**src/rtl/seg7_scan_driver.sv**
```systemverilog
// seg7_scan_driver: time-multiplexed hex display driver with frame snapshot, LZ blanking and ghost blanking
module seg7_scan_driver #(
  parameter int NUM_DIGITS = 4,
  parameter int SCAN_DIV = 50000,
  parameter int BLANK_CYCLES = 1,
  localparam int IW = NUM_DIGITS > 1 ? $clog2(NUM_DIGITS) : 1
) (
  input  logic                    clk,
  input  logic                    rst_n,
  input  logic                    en,
  input  logic [4*NUM_DIGITS-1:0] value,
  input  logic [NUM_DIGITS-1:0]   dp_in,
  input  logic                    lz_suppress,
  output logic [0:6]              seg7,
  output logic                    dp,
  output logic [NUM_DIGITS-1:0]   an,
  output logic [IW-1:0]           digit_idx
);
  localparam int PW = $clog2(SCAN_DIV);
  localparam logic [PW-1:0] PLAST = PW'(SCAN_DIV - 1);
  localparam logic [PW-1:0] BLK = PW'(BLANK_CYCLES);
  localparam logic [IW-1:0] ILAST = IW'(NUM_DIGITS - 1);
  localparam logic [0:6] HEX [16] = '{
    7'b0000001, 7'b1001111, 7'b0010010, 7'b0000110,
    7'b1001100, 7'b0100100, 7'b0100000, 7'b0001111,
    7'b0000000, 7'b0000100, 7'b0001000, 7'b1100000,
    7'b0110001, 7'b1000010, 7'b0110000, 7'b0111000};
  logic [PW-1:0] pre;
  logic [IW-1:0] idx;
  logic [4*NUM_DIGITS-1:0] snap;
  logic [NUM_DIGITS-1:0] dps, lead;
  logic [3:0] digs [NUM_DIGITS];
  logic tick, lit, blank;
  logic [NUM_DIGITS-1:0] an_nx;
  logic [0:6] seg_nx;
  logic dp_nx;
  // lead[i]: every snapshot digit from the top down to i is zero
  always_comb begin
    lead = '0;
    for (int i = NUM_DIGITS - 1; i >= 0; i--) begin
      digs[i] = snap[4*i +: 4];
      lead[i] = (digs[i] == 4'd0) && (i == NUM_DIGITS - 1 || lead[(i + 1) % NUM_DIGITS]);
    end
  end
  always_comb begin
    tick = en && pre == PLAST;
    lit = en && pre >= BLK;
    blank = lz_suppress && lead[idx] && idx != '0;
    an_nx = lit ? ~(NUM_DIGITS'(1) << idx) : '1;
    seg_nx = lit && !blank ? HEX[digs[idx]] : '1;
    dp_nx = !(lit && dps[idx]);
  end
  always_ff @(posedge clk or negedge rst_n) begin
    if (!rst_n) begin
      pre <= '0;
      idx <= '0;
      snap <= '0;
      dps <= '0;
      an <= '1;
      seg7 <= '1;
      dp <= 1'b1;
    end else begin
      if (en) pre <= tick ? '0 : pre + 1'b1;
      if (tick) idx <= idx == ILAST ? '0 : idx + 1'b1;
      if (!en || (tick && idx == ILAST)) begin
        snap <= value;
        dps <= dp_in;
      end
      an <= an_nx;
      seg7 <= seg_nx;
      dp <= dp_nx;
    end
  end
  assign digit_idx = idx;
endmodule

```
**config.mk**
```make
export PLATFORM = asap7
export DESIGN_NAME = seg7_scan_driver
export DESIGN_NICKNAME = d
export VERILOG_FILES = /design/src/rtl/seg7_scan_driver.sv
export SDC_FILE = /design/constraint.sdc
export NUM_CORES = 1
export LEC_CHECK = 0
export ABC_AREA = 1
export BUFFER_PORTS_ARGS = -buffer_cell BUFx2_ASAP7_75t_R
export CORE_UTILIZATION = 50
export CORNER = TC
export DETAILED_ROUTE_END_ITERATION = 8
export PLACE_DENSITY = 0.7
export SLEW_MARGIN = 20
export SYNTH_ARGS = -nofsm -noshare
export SYNTH_HDL_FRONTEND = slang
export SYNTH_SLANG_ARGS = --single-unit
```
**constraint.sdc**
```tcl
# times in ps, capacitances in fF
create_clock -name clk -period 822 [get_ports clk]
set_clock_uncertainty 20 [all_clocks]
set_input_delay 0 -clock clk [delete_from_list [all_inputs] [get_ports clk]]
set_output_delay 0 -clock clk [all_outputs]
set_load 0.5 [all_outputs]
```
=== Yosys cells after proc, flatten, opt, wreduce, memory -nomap -nowiden ===
Memories as Yosys holds them, arrays and structs flattened.
Cells that the tools add are included.
W data, S select, Z words.

* Add/subtract/negate cells: 2
* Order comparisons: 4
* Equal/unequal tests: 2
* Shifts and indexed selects: 1
* Muxes and demuxes: 13
* Bitwise operators: 3
* Reduce and logical (&&, ||, !) cells: 19

{| class="wikitable"
|+ Operator list
! kind !! count
|-
| $mux W7 || 3
|-
| $add A16 B1 Y16 const B || 1
|-
| $eq A16 B16 Y1 const B || 1
|-
| $ge A16 B1 Y1 const B || 1
|-
| $logic_not A4 Y1 || 4
|-
| $mux W16 || 1
|-
| $mux W4 || 3
|-
| $logic_and A1 B1 Y1 || 10
|-
| $bmux W4 S2 || 1
|-
| $ge A5 B5 Y1 const B || 1
|-
| $not A4 Y5 || 1
|-
| $bmux W1 S2 || 2
|-
| $not A4 Y4 || 1
|-
| $shl A1 B2 Y4 const A || 1
|-
| $ge A3 B3 Y1 const B || 1
|-
| $logic_not A1 Y1 || 3
|-
| $lt A2 B3 Y1 const B || 1
|-
| $not A2 Y3 || 1
|-
| $add A2 B1 Y2 const B || 1
|-
| $eq A2 B2 Y1 const B || 1
|-
| $mux W1 || 2
|-
| $mux W2 || 1
|-
| $reduce_bool A2 Y1 || 1
|-
| $logic_or A1 B1 Y1 || 1
|}

* Register bits: 50
* Bits in read-only memories: 112
* Bits of input ports: 24
* Output and inout bits: 14
* Logic and storage cells: 52
* Memories kept: 1

{| class="wikitable"
|+ Memories
! name !! words !! bits a word !! rd ports !! clocked after Yosys merged registers in !! write ports !! RTL line !! source
|-
| (no name shown) || 16 || 7 || 1 || 0 || 0 || 50 || <nowiki>seg_nx = lit && !blank ? HEX[digs[idx]] : '1;</nowiki>
|}

=== Logic depth before layout (Yosys ltp) ===
Gate-level depths: netlist of run 1.

* Depth in word-level cells: 11
* Gate-level depth with buffers: 10
* Gate-level depth less buffers: 8

=== Worst setup path before layout of run 1 ===
OpenSTA, ideal clock, no wires.

* Path type: flip-flop to flip-flop
* From: reg pre[7]
* To: reg dps[0]
* Library setup time: 22.7 ps
* Arrival time: 243.9 ps
* Data required time: 779.3 ps
* Path slack: 535.5 ps
* Stages on the path, launching flop included: 9
* Path buffers: 1
* Clock period less this slack: 286.5 ps
* Cells stage by stage: DFFASRHQNx1 -> INVx1 -> NOR3x1 -> NAND3x1 -> NOR2x2 -> AOI21x1 -> BUFx6f -> NAND2x1 -> NAND2x1

* Cells in the longest elaborated chain, start to end: 4

{| class="wikitable"
|+ Ends and longest elaborated chain
! element !! RTL line !! source
|-
| start: declaration || 28 || <nowiki>logic [PW-1:0] pre;</nowiki>
|-
| start signal: assignment || 63 || <nowiki>if (en) pre <= tick ? '0 : pre + 1'b1;</nowiki>
|-
| $eq A16 B16 Y1 || 46 || <nowiki>tick = en && pre == PLAST;</nowiki>
|-
| $logic_and A1 B1 Y1 || 46 ||
|-
| $logic_and A1 B1 Y1 || 65 || <nowiki>if (!en || (tick && idx == ILAST)) begin</nowiki>
|-
| $logic_or A1 B1 Y1 || 65 ||
|-
| end signal: assignment || 67 || <nowiki>dps <= dp_in;</nowiki>
|-
| end: declaration || 31 || <nowiki>logic [NUM_DIGITS-1:0] dps, lead;</nowiki>
|}

Every way passes these cells.
A chain may end at the register's enable or synchronous reset.

=== Worst setup path after layout of run 1 ===
* From: reg idx[0] (netlist: digit_idx[0])
* To: reg snap[0]

* Cells in the longest elaborated chain, start to end: 3

{| class="wikitable"
|+ Ends and longest elaborated chain
! element !! RTL line !! source
|-
| start: declaration || 29 || <nowiki>logic [IW-1:0] idx;</nowiki>
|-
| start signal: assignment || 64 || <nowiki>if (tick) idx <= idx == ILAST ? '0 : idx + 1'b1;</nowiki>
|-
| $eq A2 B2 Y1 || 65 ||
|-
| $logic_and A1 B1 Y1 || 65 ||
|-
| $logic_or A1 B1 Y1 || 65 ||
|-
| end signal: assignment || 66 || <nowiki>snap <= value;</nowiki>
|-
| end: declaration || 30 || <nowiki>logic [4*NUM_DIGITS-1:0] snap;</nowiki>
|}

Every way passes these cells.

==> results of run 1 <==
## per-stage QoR
step	instances	area [sq um]	setup slack (ps)	hold WS (ps)
5_1_grt	626	62.8	367	3.01
2_1_floorplan	410	50.8	535	-46.7
3_5_place_dp	508	54.0	418	0.670
3_3_place_gp	506	53.7	424	0.340
6_report	626	62.8	385	2.78
4_1_cts	620	62.4	387	-4.56
## area by class of cell
cell class,instances,area (sq um)
fillers,545,32.7
multi-input cells,236,24.9
flip-flops and latches,50,19.0
repair buffers,149,11.0
inverters,61,2.89
tie cells,50,2.19
well taps,72,2.10
clock buffers,8,0.816
## report_power, final
group	internal, mW	switching [mW]	leakage, nW
Sequential	0.0741	0.0137	9.00
Combinational	0.0334	0.0382	33.0
Clock	0.0166	0.0225	0.955
## how the worst max path moves through the flow
stage | endpoint | slack (ps) | start
floorplan | dps[0]$_DFFE_PN0P_ | 535 | pre[7]$_DFFE_PN0P_
global placement | dps[1]$_DFFE_PN0P_ | 424 | digit_idx[0]$_DFFE_PN0P_
detailed placement | dps[1]$_DFFE_PN0P_ | 418 | digit_idx[0]$_DFFE_PN0P_
CTS | snap[1]$_DFFE_PN0P_ | 387 | digit_idx[0]$_DFFE_PN0P_
global route | snap[15]$_DFFE_PN0P_ | 367 | digit_idx[0]$_DFFE_PN0P_
finish | snap[0]$_DFFE_PN0P_ | 385 | digit_idx[0]$_DFFE_PN0P_
## state kept, by name (all words and copies together) (netlist names)
| register | cells |
|---|---|
| pre | 16 |
| snap | 16 |
| seg7 | 7 |
| an | 4 |
| dps | 4 |
| digit_idx | 2 |
| dp | 1 |
## synth_stat cells
master / count / area share [%]
NAND2x2: 8 / 2.4
AND4x1: 1 / 0.21
OAI21x1: 39 / 9.4
BUFx6f: 4 / 1.2
OR3x1: 1 / 0.18
AO21x2: 1 / 0.21
TIEHIx1: 1 / 0.090
XNOR2x2: 2 / 0.66
INVx2: 4 / 0.48
OR4x1: 1 / 0.21
AO22x1: 1 / 0.27
DFFASRHQNx1: 50 / 39
AOI22x1: 1 / 0.30
AND3x1: 6 / 1.1
NAND2x1: 84 / 15
INVx1: 54 / 4.9
INVx6: 1 / 0.24
AOI21x1: 16 / 3.8
NAND3x1: 6 / 2.0
OA21x2: 6 / 1.3
NOR3x1: 6 / 2.0
NOR2x2: 7 / 2.1
NOR2x1: 31 / 5.6
INVx5: 1 / 0.21
BUFx3: 2 / 0.36
AO21x1: 3 / 0.54
XOR2x2: 7 / 2.3
AND2x2: 9 / 1.6
INVx3: 1 / 0.15
BUFx12f: 3 / 1.6
BUFx2: 4 / 0.60
## metal layers
metal	wire length (microns)	part of all wire [%]
M3	478	55
M5	27	3.1
M7	0	0
M6	0	0
M2	310	35
M4	59	6.7
## logic make-up (layout without fill, tap and decap cells)
kind of cell	count (synthesis)	after routing	share of synthesized area, %
simple gates	160	160	32.5
other cells	1	50	0.0900
xor+xnor	9	9	2.97
flops	50	50	39.0
buf+inv	74	218	9.72
compound gates	67	67	15.8
## timing repair
item	CTS	global route
setup buffers	0	0
hold buffers	104	6
hold endpoints to repair	75	6
## worst register-to-register path: stages (launching register included)
cell         delay, ps
DFFASRHQNx1        141
NOR2x2              48
INVx1               25
NOR3x1             104
OAI21x1             29
BUFx2               28
NAND2x1             12
BUFx2               18
==> flow_summary_export.csv, run 1 <==
group,metric,value,unit
outcome,outcome,"finished, final reports clean",
layout,n_antenna_cell,0,
worst_setup_path,crit_family,"simple AND/OR/NAND/NOR gates",
worst_setup_path,path_depth,7,
flow_run,drv_cap,0,
sta,fin_tns_setup,0,ps
grt,first_global_vias,3472,
cts,cts_made_buffers,5,
worst_setup_path,path_buf_inv,3,
hold_path,hold_path_class,"input port to register",
floorplan,pin_count,38,
grt,grt.overflow.total,0,
synth,avgSynthCellArea,0.135,sq um
synth,synthCells,361,
route,drtIter0Drc,54,
grt,grt_busiest_layer,"M3",
synth,syn_area,48.6,sq um
synth,yosys_warnings,1,
worst_setup_path,cp-end-kind,"register",
worst_setup_path,cp_slowest_cell,"DFFASRHQNx1",
grt,grt_usage,8.25,%
cts,ctsResizeCount,0,
route,ant_nets,0,
layout,final_common_cell,"BUFx2",
sta,slew_violations,0,
grt,grt_pass1_wl,1520,microns
route,viasPerCell,5.54,
cts,clkSinkCount,50,
cts,clkTransAtPathRegs,42,ps
worst_setup_path,r2r_start,"digit_idx[0]$_DFFE_PN0P_",
floorplan,die_area,141,sq um
sta,relSlewSlack,32.3,%
grt,grt_max_degree,39,
grt,grtUsagem2,17.6,%
placement,place_congestion,0.545,
cts,tritoncts,"built",
placement,io_buffers,37,
floorplan,core-area,95.5,sq um
cts,clkLatencyLatePin,58,ps
hold_path,hold_depth,7,
grt,grt_util_m4,1.83,%
worst_setup_path,worst-endpoint-required,846,ps
synth,yosysUniqueCellTypes,31,
layout,fin_nets,577,
worst_setup_path,r2r_end,"snap[0]$_DFFE_PN0P_",
floorplan,die_w,11.9,microns
worst_setup_path,critical_path_class,"register to register",
cts,cts-root-buf,"BUFx2",
synth,synth-seq-cells,50,
sta,finalHoldViolCount,0,
hold_path,worstHoldEndpoint,"seg7[5]$_DFF_PN1_",
hold_path,min_from,"lz_suppress",
floorplan,initial_core_util,50.9,%
layout,drive_gt1_share,36.8,%
floorplan,die_h,11.9,microns
power_and_ir_drop,ir_worst_vdd,0.000955,V
sta,post-route-period-util,53.2,%
worst_setup_path,ff2ff_path_depth,7,
layout,mostFrequentLayoutCells,"BUFx2, NAND2x1, INVx1, DFFASRHQNx1, TIEHIx1",
route,first_pass_iters,3,
worst_setup_path,worstPathArrival,461,ps
layout,area_growth_syn_to_layout,29.3,%
route,routed_wl,876,microns
worst_setup_path,r2r_slack,385,ps
power_and_ir_drop,p_per_area,3160,mW/mm^2
cts,cts_buffer_depth,2,
layout,utilization,65.8,%
worst_setup_path,slowest_delay,141,ps
floorplan,rows,36,
placement,hpwl,612,microns
sta,setup_violations,0,
power_and_ir_drop,p_leak,42.9,nW
sta,fmax,2.29,GHz
grt,grt_use_m3,18.5,%
cts,htreeDepth,2,
sta,worst_slew_pin_slew,217,ps
sta,rsz0062_at_grt,"false",
worst_setup_path,crit_fanout,20,
synth,seq_area_frac_synth,39.0,%
worst_setup_path,worst_path_most_repeated_cell,"BUFx2",
worst_setup_path,cp-start-kind,"register",
worst_setup_path,crit_chain,"NOR2x2 > INVx1 > NOR3x1 > OAI21x1 > BUFx2 > NAND2x1 > BUFx2",
route,vias,3468,
route,wl_per_cell,1.40,microns
route,drc,0,
sta,period_needed,437,ps
power_and_ir_drop,power,199,uW
Note: power is estimated with default switching activity, not from simulation.
==> run 2: changes to the inputs <==
--- a/config.mk
+++ b/config.mk
@@ -10,7 +10,7 @@
 export CORE_UTILIZATION = 50
 export CORNER = TC
 export DETAILED_ROUTE_END_ITERATION = 8
-export PLACE_DENSITY = 0.7
+export PLACE_DENSITY = 0.73
 export SLEW_MARGIN = 20
 export SYNTH_ARGS = -nofsm -noshare
 export SYNTH_HDL_FRONTEND = slang
==> constraint.sdc (replaced) <==
# times in ps, capacitances in fF
create_clock -name clk -period 400 [get_ports clk]
set_clock_uncertainty 20 [all_clocks]
set_input_delay 0 -clock clk [delete_from_list [all_inputs] [get_ports clk]]
set_output_delay 0 -clock clk [all_outputs]
set_load 0.5 [all_outputs]
==> flow_summary_export.csv, run 2 (synthesis results as in run 1) <==
group,metric,value,unit
worst_setup_path,worstPathArrival,365,ps
cts,cts-hold-fix-buffers,105,
floorplan,die_w,11.9,microns
route,drc,0,
cts,cts_made_buffers,5,
layout,largestRegisters,"pre (16), snap (16), seg7 (7)",
floorplan,core-area,95.5,sq um
layout,final_common_cell,"BUFx2",
sta,slew_violations,0,
grt,grt_pass1_wl,1530,microns
power_and_ir_drop,p_leak,43.9,nW
floorplan,die_h,11.9,microns
sta,rsz0062_at_grt,"false",
power_and_ir_drop,ir_worst_vdd,0.00212,V
cts,cts-root-buf,"BUFx2",
cts,clkLatencyLatePin,59,ps
cts,cts_setup_buffers,0,
power_and_ir_drop,p_per_area,6480,mW/mm^2
grt,first_global_vias,3481,
floorplan,rows,36,
worst_setup_path,cp-end-kind,"register",
hold_path,hold_path_class,"input port to register",
layout,mostFrequentLayoutCells,"BUFx2, NAND2x1, INVx1, DFFASRHQNx1, TIEHIx1",
route,drtIter0Drc,98,
layout,drive_gt1_share,37.5,%
route,wl_per_cell,1.40,microns
cts,htreeDepth,2,
grt,grt.overflow.total,0,
placement,io_buffers,37,
route,vias,3533,
floorplan,initial_core_util,50.9,%
cts,clkTransAtPathRegs,46,ps
sta,fmax,2.92,GHz
sta,period_needed,342,ps
worst_setup_path,worst-endpoint-required,423,ps
layout,area_growth_syn_to_layout,30.1,%
placement,hpwl,601,microns
sta,relSlewSlack,43.5,%
worst_setup_path,critical_path_class,"register to register",
cts,clkSinkCount,50,
layout,fin_nets,583,
sta,setup_violations,0,
power_and_ir_drop,power,410,uW
placement,place_area,54.4,sq um
sta,hold-worst-slack,3.34,ps
route,ant_nets,0,
flow_run,drv_cap,0,
floorplan,die_area,141,sq um
cts,tritoncts,"built",
sta,finalHoldViolCount,0,
outcome,outcome,"finished, final reports clean",
sta,fin_tns_setup,0,ps
sta,post-route-period-util,85.5,%
placement,place_congestion,0.524,
route,first_pass_iters,2,
route,viasPerCell,5.59,
layout,n_antenna_cell,0,
worst_setup_path,cp-start-kind,"register",
sta,worst_slew_pin_slew,181,ps
layout,finalInstanceArea,63.3,sq um
route,routed_wl,886,microns
cts,ctsResizeCount,0,
layout,nFillCells,519,
grt,grt_usage,8.35,%
worst_setup_path,crit_fanout,12,
grt,grt_max_degree,39,
floorplan,pin_count,38,
cts,cts_buffer_depth,2,
-- run 2: changes by cell type in the layout (fill, tap and decap cells not counted) --
cell    before  now
BUFx2      153  152
BUFx3        0    8
BUFx6f       2    0
INVx4        0    1
-- run 2: area by class of cell --
type | count | area [sq um] | share of cell area [%]
tie | 50 | 2.19 | 3.46
inverter | 61 | 2.89 | 4.56
multi-input combinational | 236 | 24.9 | 39.3
timing repair buffer | 155 | 11.4 | 18.0
clock buffer | 7 | 0.744 | 1.18
tap | 72 | 2.10 | 3.32
sequential | 50 | 19.0 | 30.0
clock inverter | 1 | 0.0875 | 0.138
-- run 2: final timing paths --
kind / to / depth (start not counted) / startpoint / slack (ps)
max: snap[8]$_DFFE_PN0P_ / 9 / pre[4]$_DFFE_PN0P_ / 58
min: seg7[5]$_DFF_PN1_ / 7 / lz_suppress / 3
max reg2reg: snap[8]$_DFFE_PN0P_ / 9 / pre[4]$_DFFE_PN0P_ / 58
min reg2reg: pre[13]$_DFFE_PN0P_ / 1 / pre[13]$_DFFE_PN0P_ / 58
max in group asynchronous: pre[10]$_DFFE_PN0P_ / 6 / rst_n / 290
min in group asynchronous: dp$_DFF_PN1_ / 6 / rst_n / 9
-- run 2: worst max-delay path: stages (launching register included) --
cell and delay, ps:
DFFASRHQNx1 85, NAND2x1 34, NOR3x1 21, NAND3x1 30
NOR2x2 26, AOI21x1 19, BUFx3 40, NAND2x1 16
NAND2x1 13, BUFx2 18
-- run 2: where the power goes --
| part | switching (mW) | leakage, nW | internal [mW] | total [mW] |
|---|---|---|---|---|
| Clock | 0.0490 | 0.989 | 0.0329 | 0.0819 |
| Combinational | 0.0785 | 33.9 | 0.0686 | 0.147 |
| Sequential | 0.0285 | 9.00 | 0.152 | 0.181 |
-- run 2: metal layers --
metal	GRT usage, %	routed length [microns]
M3	18.2	463
M6	0	0
M2	18.8	334
M5	1.87	22
M4	1.74	66
M7	0	0
-- run 2: through the flow --
| stage | utilization (%) | std cells | setup slack [ps] |
|---|---|---|---|
| global placement | 57.0 | 514 | 78.3 |
| detailed placement | 57.0 | 514 | 75.1 |
| floorplan | - | 410 | 113 |
| global route | 66.2 | 632 | 47.5 |
| CTS | 65.8 | 627 | 59.0 |
| finish | 66.2 | 632 | 58.1 |
==> run 3: changes to the inputs <==
--- a/config.mk
+++ b/config.mk
@@ -9,6 +9,7 @@
 export BUFFER_PORTS_ARGS = -buffer_cell BUFx2_ASAP7_75t_R
 export CORE_UTILIZATION = 50
 export CORNER = TC
+export CTS_BUF_LIST = BUFx16f_ASAP7_75t_R
 export DETAILED_ROUTE_END_ITERATION = 8
 export PLACE_DENSITY = 0.73
 export SLEW_MARGIN = 20
==> flow_summary_export.csv, run 3 (synthesis results as in run 1) <==
group,metric,value,unit
power_and_ir_drop,seq_power_share,39.2,%
hold_path,hold_path_class,"input port to register",
power_and_ir_drop,p_per_area,7570,mW/mm^2
grt,grt_pass1_wl,1430,microns
floorplan,pin_count,38,
sta,rsz0062_at_grt,"false",
outcome,outcome,"finished, final reports clean",
grt,first_global_vias,3286,
cts,tritoncts,"built",
layout,utilization,64.5,%
sta,period_needed,327,ps
worst_setup_path,r2r_slack,73,ps
cts,cts-root-buf,"BUFx16f",
route,wl_per_cell,1.39,microns
layout,area_growth_syn_to_layout,26.8,%
sta,setup_slack,72.7,ps
layout,nFillCells,508,
sta,worst_slew_pin_slew,97.0,ps
flow_run,drv_cap,0,
worst_setup_path,crit_family,"flip-flops",
cts,clkLatencyLatePin,42,ps
floorplan,core-area,95.5,sq um
layout,mostFrequentLayoutCells,"BUFx2, NAND2x1, INVx1, DFFASRHQNx1, TIEHIx1",
power_and_ir_drop,p_sw,161,uW
sta,fin_tns_setup,0,ps
cts,ctsResizeCount,0,
power_and_ir_drop,clock_power_share,31.4,%
floorplan,die_area,141,sq um
worst_setup_path,cp_slowest_cell,"DFFASRHQNx1",
placement,place_area,54.4,sq um
worst_setup_path,cp-start-kind,"register",
floorplan,die_h,11.9,microns
route,drc,0,
cts,clkSinkCount,50,
floorplan,initial_core_util,50.9,%
grt,grt_max_degree,51,
route,drtIter0Drc,69,
route,viasPerCell,5.67,
sta,finalHoldViolCount,0,
power_and_ir_drop,power_frac_comb,29.4,%
placement,place_ws,75.1,ps
route,routed_wl,819,microns
layout,fin_nets,541,
worst_setup_path,crit_fanout,9,
sta,relSlewSlack,69.7,%
floorplan,rows,36,
cts,cts-hold-fix-buffers,63,
cts,htreeDepth,2,
cts,cts_made_buffers,5,
power_and_ir_drop,switching_share,34.6,%
worst_setup_path,path_buf_inv,2,
worst_setup_path,worstPathArrival,330,ps
grt,grt_usage,7.73,%
worst_setup_path,worst_path_most_repeated_cell,"NAND2x1",
placement,hpwl,601,microns
cts,cts_buffer_depth,2,
layout,finalInstanceArea,61.6,sq um
grt,grt.overflow.total,0,
route,vias,3348,
worst_setup_path,critical_path_class,"register to register",
route,ant_nets,0,
power_and_ir_drop,p_leak,43.5,nW
power_and_ir_drop,power,467,uW
worst_setup_path,cp-end-kind,"register",
placement,place_congestion,0.524,
worst_setup_path,worst-endpoint-required,403,ps
cts,cts_setup_buffers,0,
sta,setup_violations,0,
sta,slew_violations,0,
layout,drive_gt1_share,32.4,%
cts,clkTransAtPathRegs,15,ps
power_and_ir_drop,intPower,305,uW
layout,final_common_cell,"BUFx2",
power_and_ir_drop,ir_worst_vdd,0.00296,V
placement,io_buffers,37,
sta,fmax,3.05,GHz
sta,post-route-period-util,81.8,%
floorplan,die_w,11.9,microns
layout,largestRegisters,"pre (16), snap (16), seg7 (7)",
worst_setup_path,slowest_delay,91,ps
worst_setup_path,crit_chain,"BUFx3 > NAND2x1 > AOI21x1 > NOR2x2 > INVx2 > OAI21x1 > NAND2x1 > AO21x1",
layout,n_antenna_cell,0,
route,first_pass_iters,2,
## run 3: cell types whose count changed in the layout (fill, tap and decap cells not counted)
| cell | change |
|---|---|
| BUFx2 | -49 |
| INVx2 | +2 |
| BUFx16f | +6 |
| BUFx12f | +1 |
| BUFx8 | -1 |
| BUFx10 | -1 |
## run 3: metal layers
layer | vias to the layer above | wire length (microns) | global-route usage, %
M7 | - | 0 | 0
M6 | 0 | 0 | 0
M5 | 0 | 23 | 1.87
M4 | 23 | 65 | 1.86
M3 | 157 | 419 | 16.5
M2 | 1807 | 310 | 17.5
M1 | 1361 | - | -
## run 3: worst paths after layout
kind / startpoint / endpoint / cells past startpoint
min in group asynchronous: rst_n / snap[8]$_DFFE_PN0P_ / 5
setup / recovery: digit_idx[0]$_DFFE_PN0P_ / seg7[2]$_DFF_PN1_ / 8
max in group asynchronous: rst_n / an[2]$_DFF_PN1_ / 5
hold / removal: value[1] / snap[1]$_DFFE_PN0P_ / 6
hold reg to reg: dps[1]$_DFFE_PN0P_ / dps[1]$_DFFE_PN0P_ / 3
setup reg to reg: digit_idx[0]$_DFFE_PN0P_ / seg7[2]$_DFF_PN1_ / 8
## run 3: metrics by stage
step           std cells  hold WS (ps)
3_3_place_gp         514         0.117
2_1_floorplan        410         -46.7
3_5_place_dp         514         0.454
5_1_grt              590          4.32
6_report             590          2.42
4_1_cts              585          3.69
## run 3: power by group through the flow
stage | Clock [mW] | Combinational, mW | Sequential, mW
6_report | 0.147 | 0.137 | 0.183
5_1_grt | 0.151 | 0.146 | 0.185
3_3_place_gp | 0 | 0.124 | 0.185
3_5_place_dp | 0 | 0.125 | 0.185
4_1_cts | 0.148 | 0.135 | 0.183
2_1_floorplan | 0 | 0.112 | 0.180
## run 3: tightest hold or removal path, delay by kind of cell
kind / cells / cell delay (ps)
buffers and inverters: 4 / 65
AND/OR/NAND/NOR: 1 / 8
AO/OA/AOI/OAI: 1 / 6
## run 3: area by class of cell
class / count / area, sq um / area share, %
tie: 50 / 2.19 / 3.55
clock inverter: 3 / 0.204 / 0.331
inverter: 61 / 2.89 / 4.69
tap: 72 / 2.10 / 3.41
timing repair buffer: 113 / 8.79 / 14.3
clock buffer: 5 / 1.60 / 2.60
multi-input combinational: 236 / 24.9 / 40.4
sequential: 50 / 19.0 / 30.8
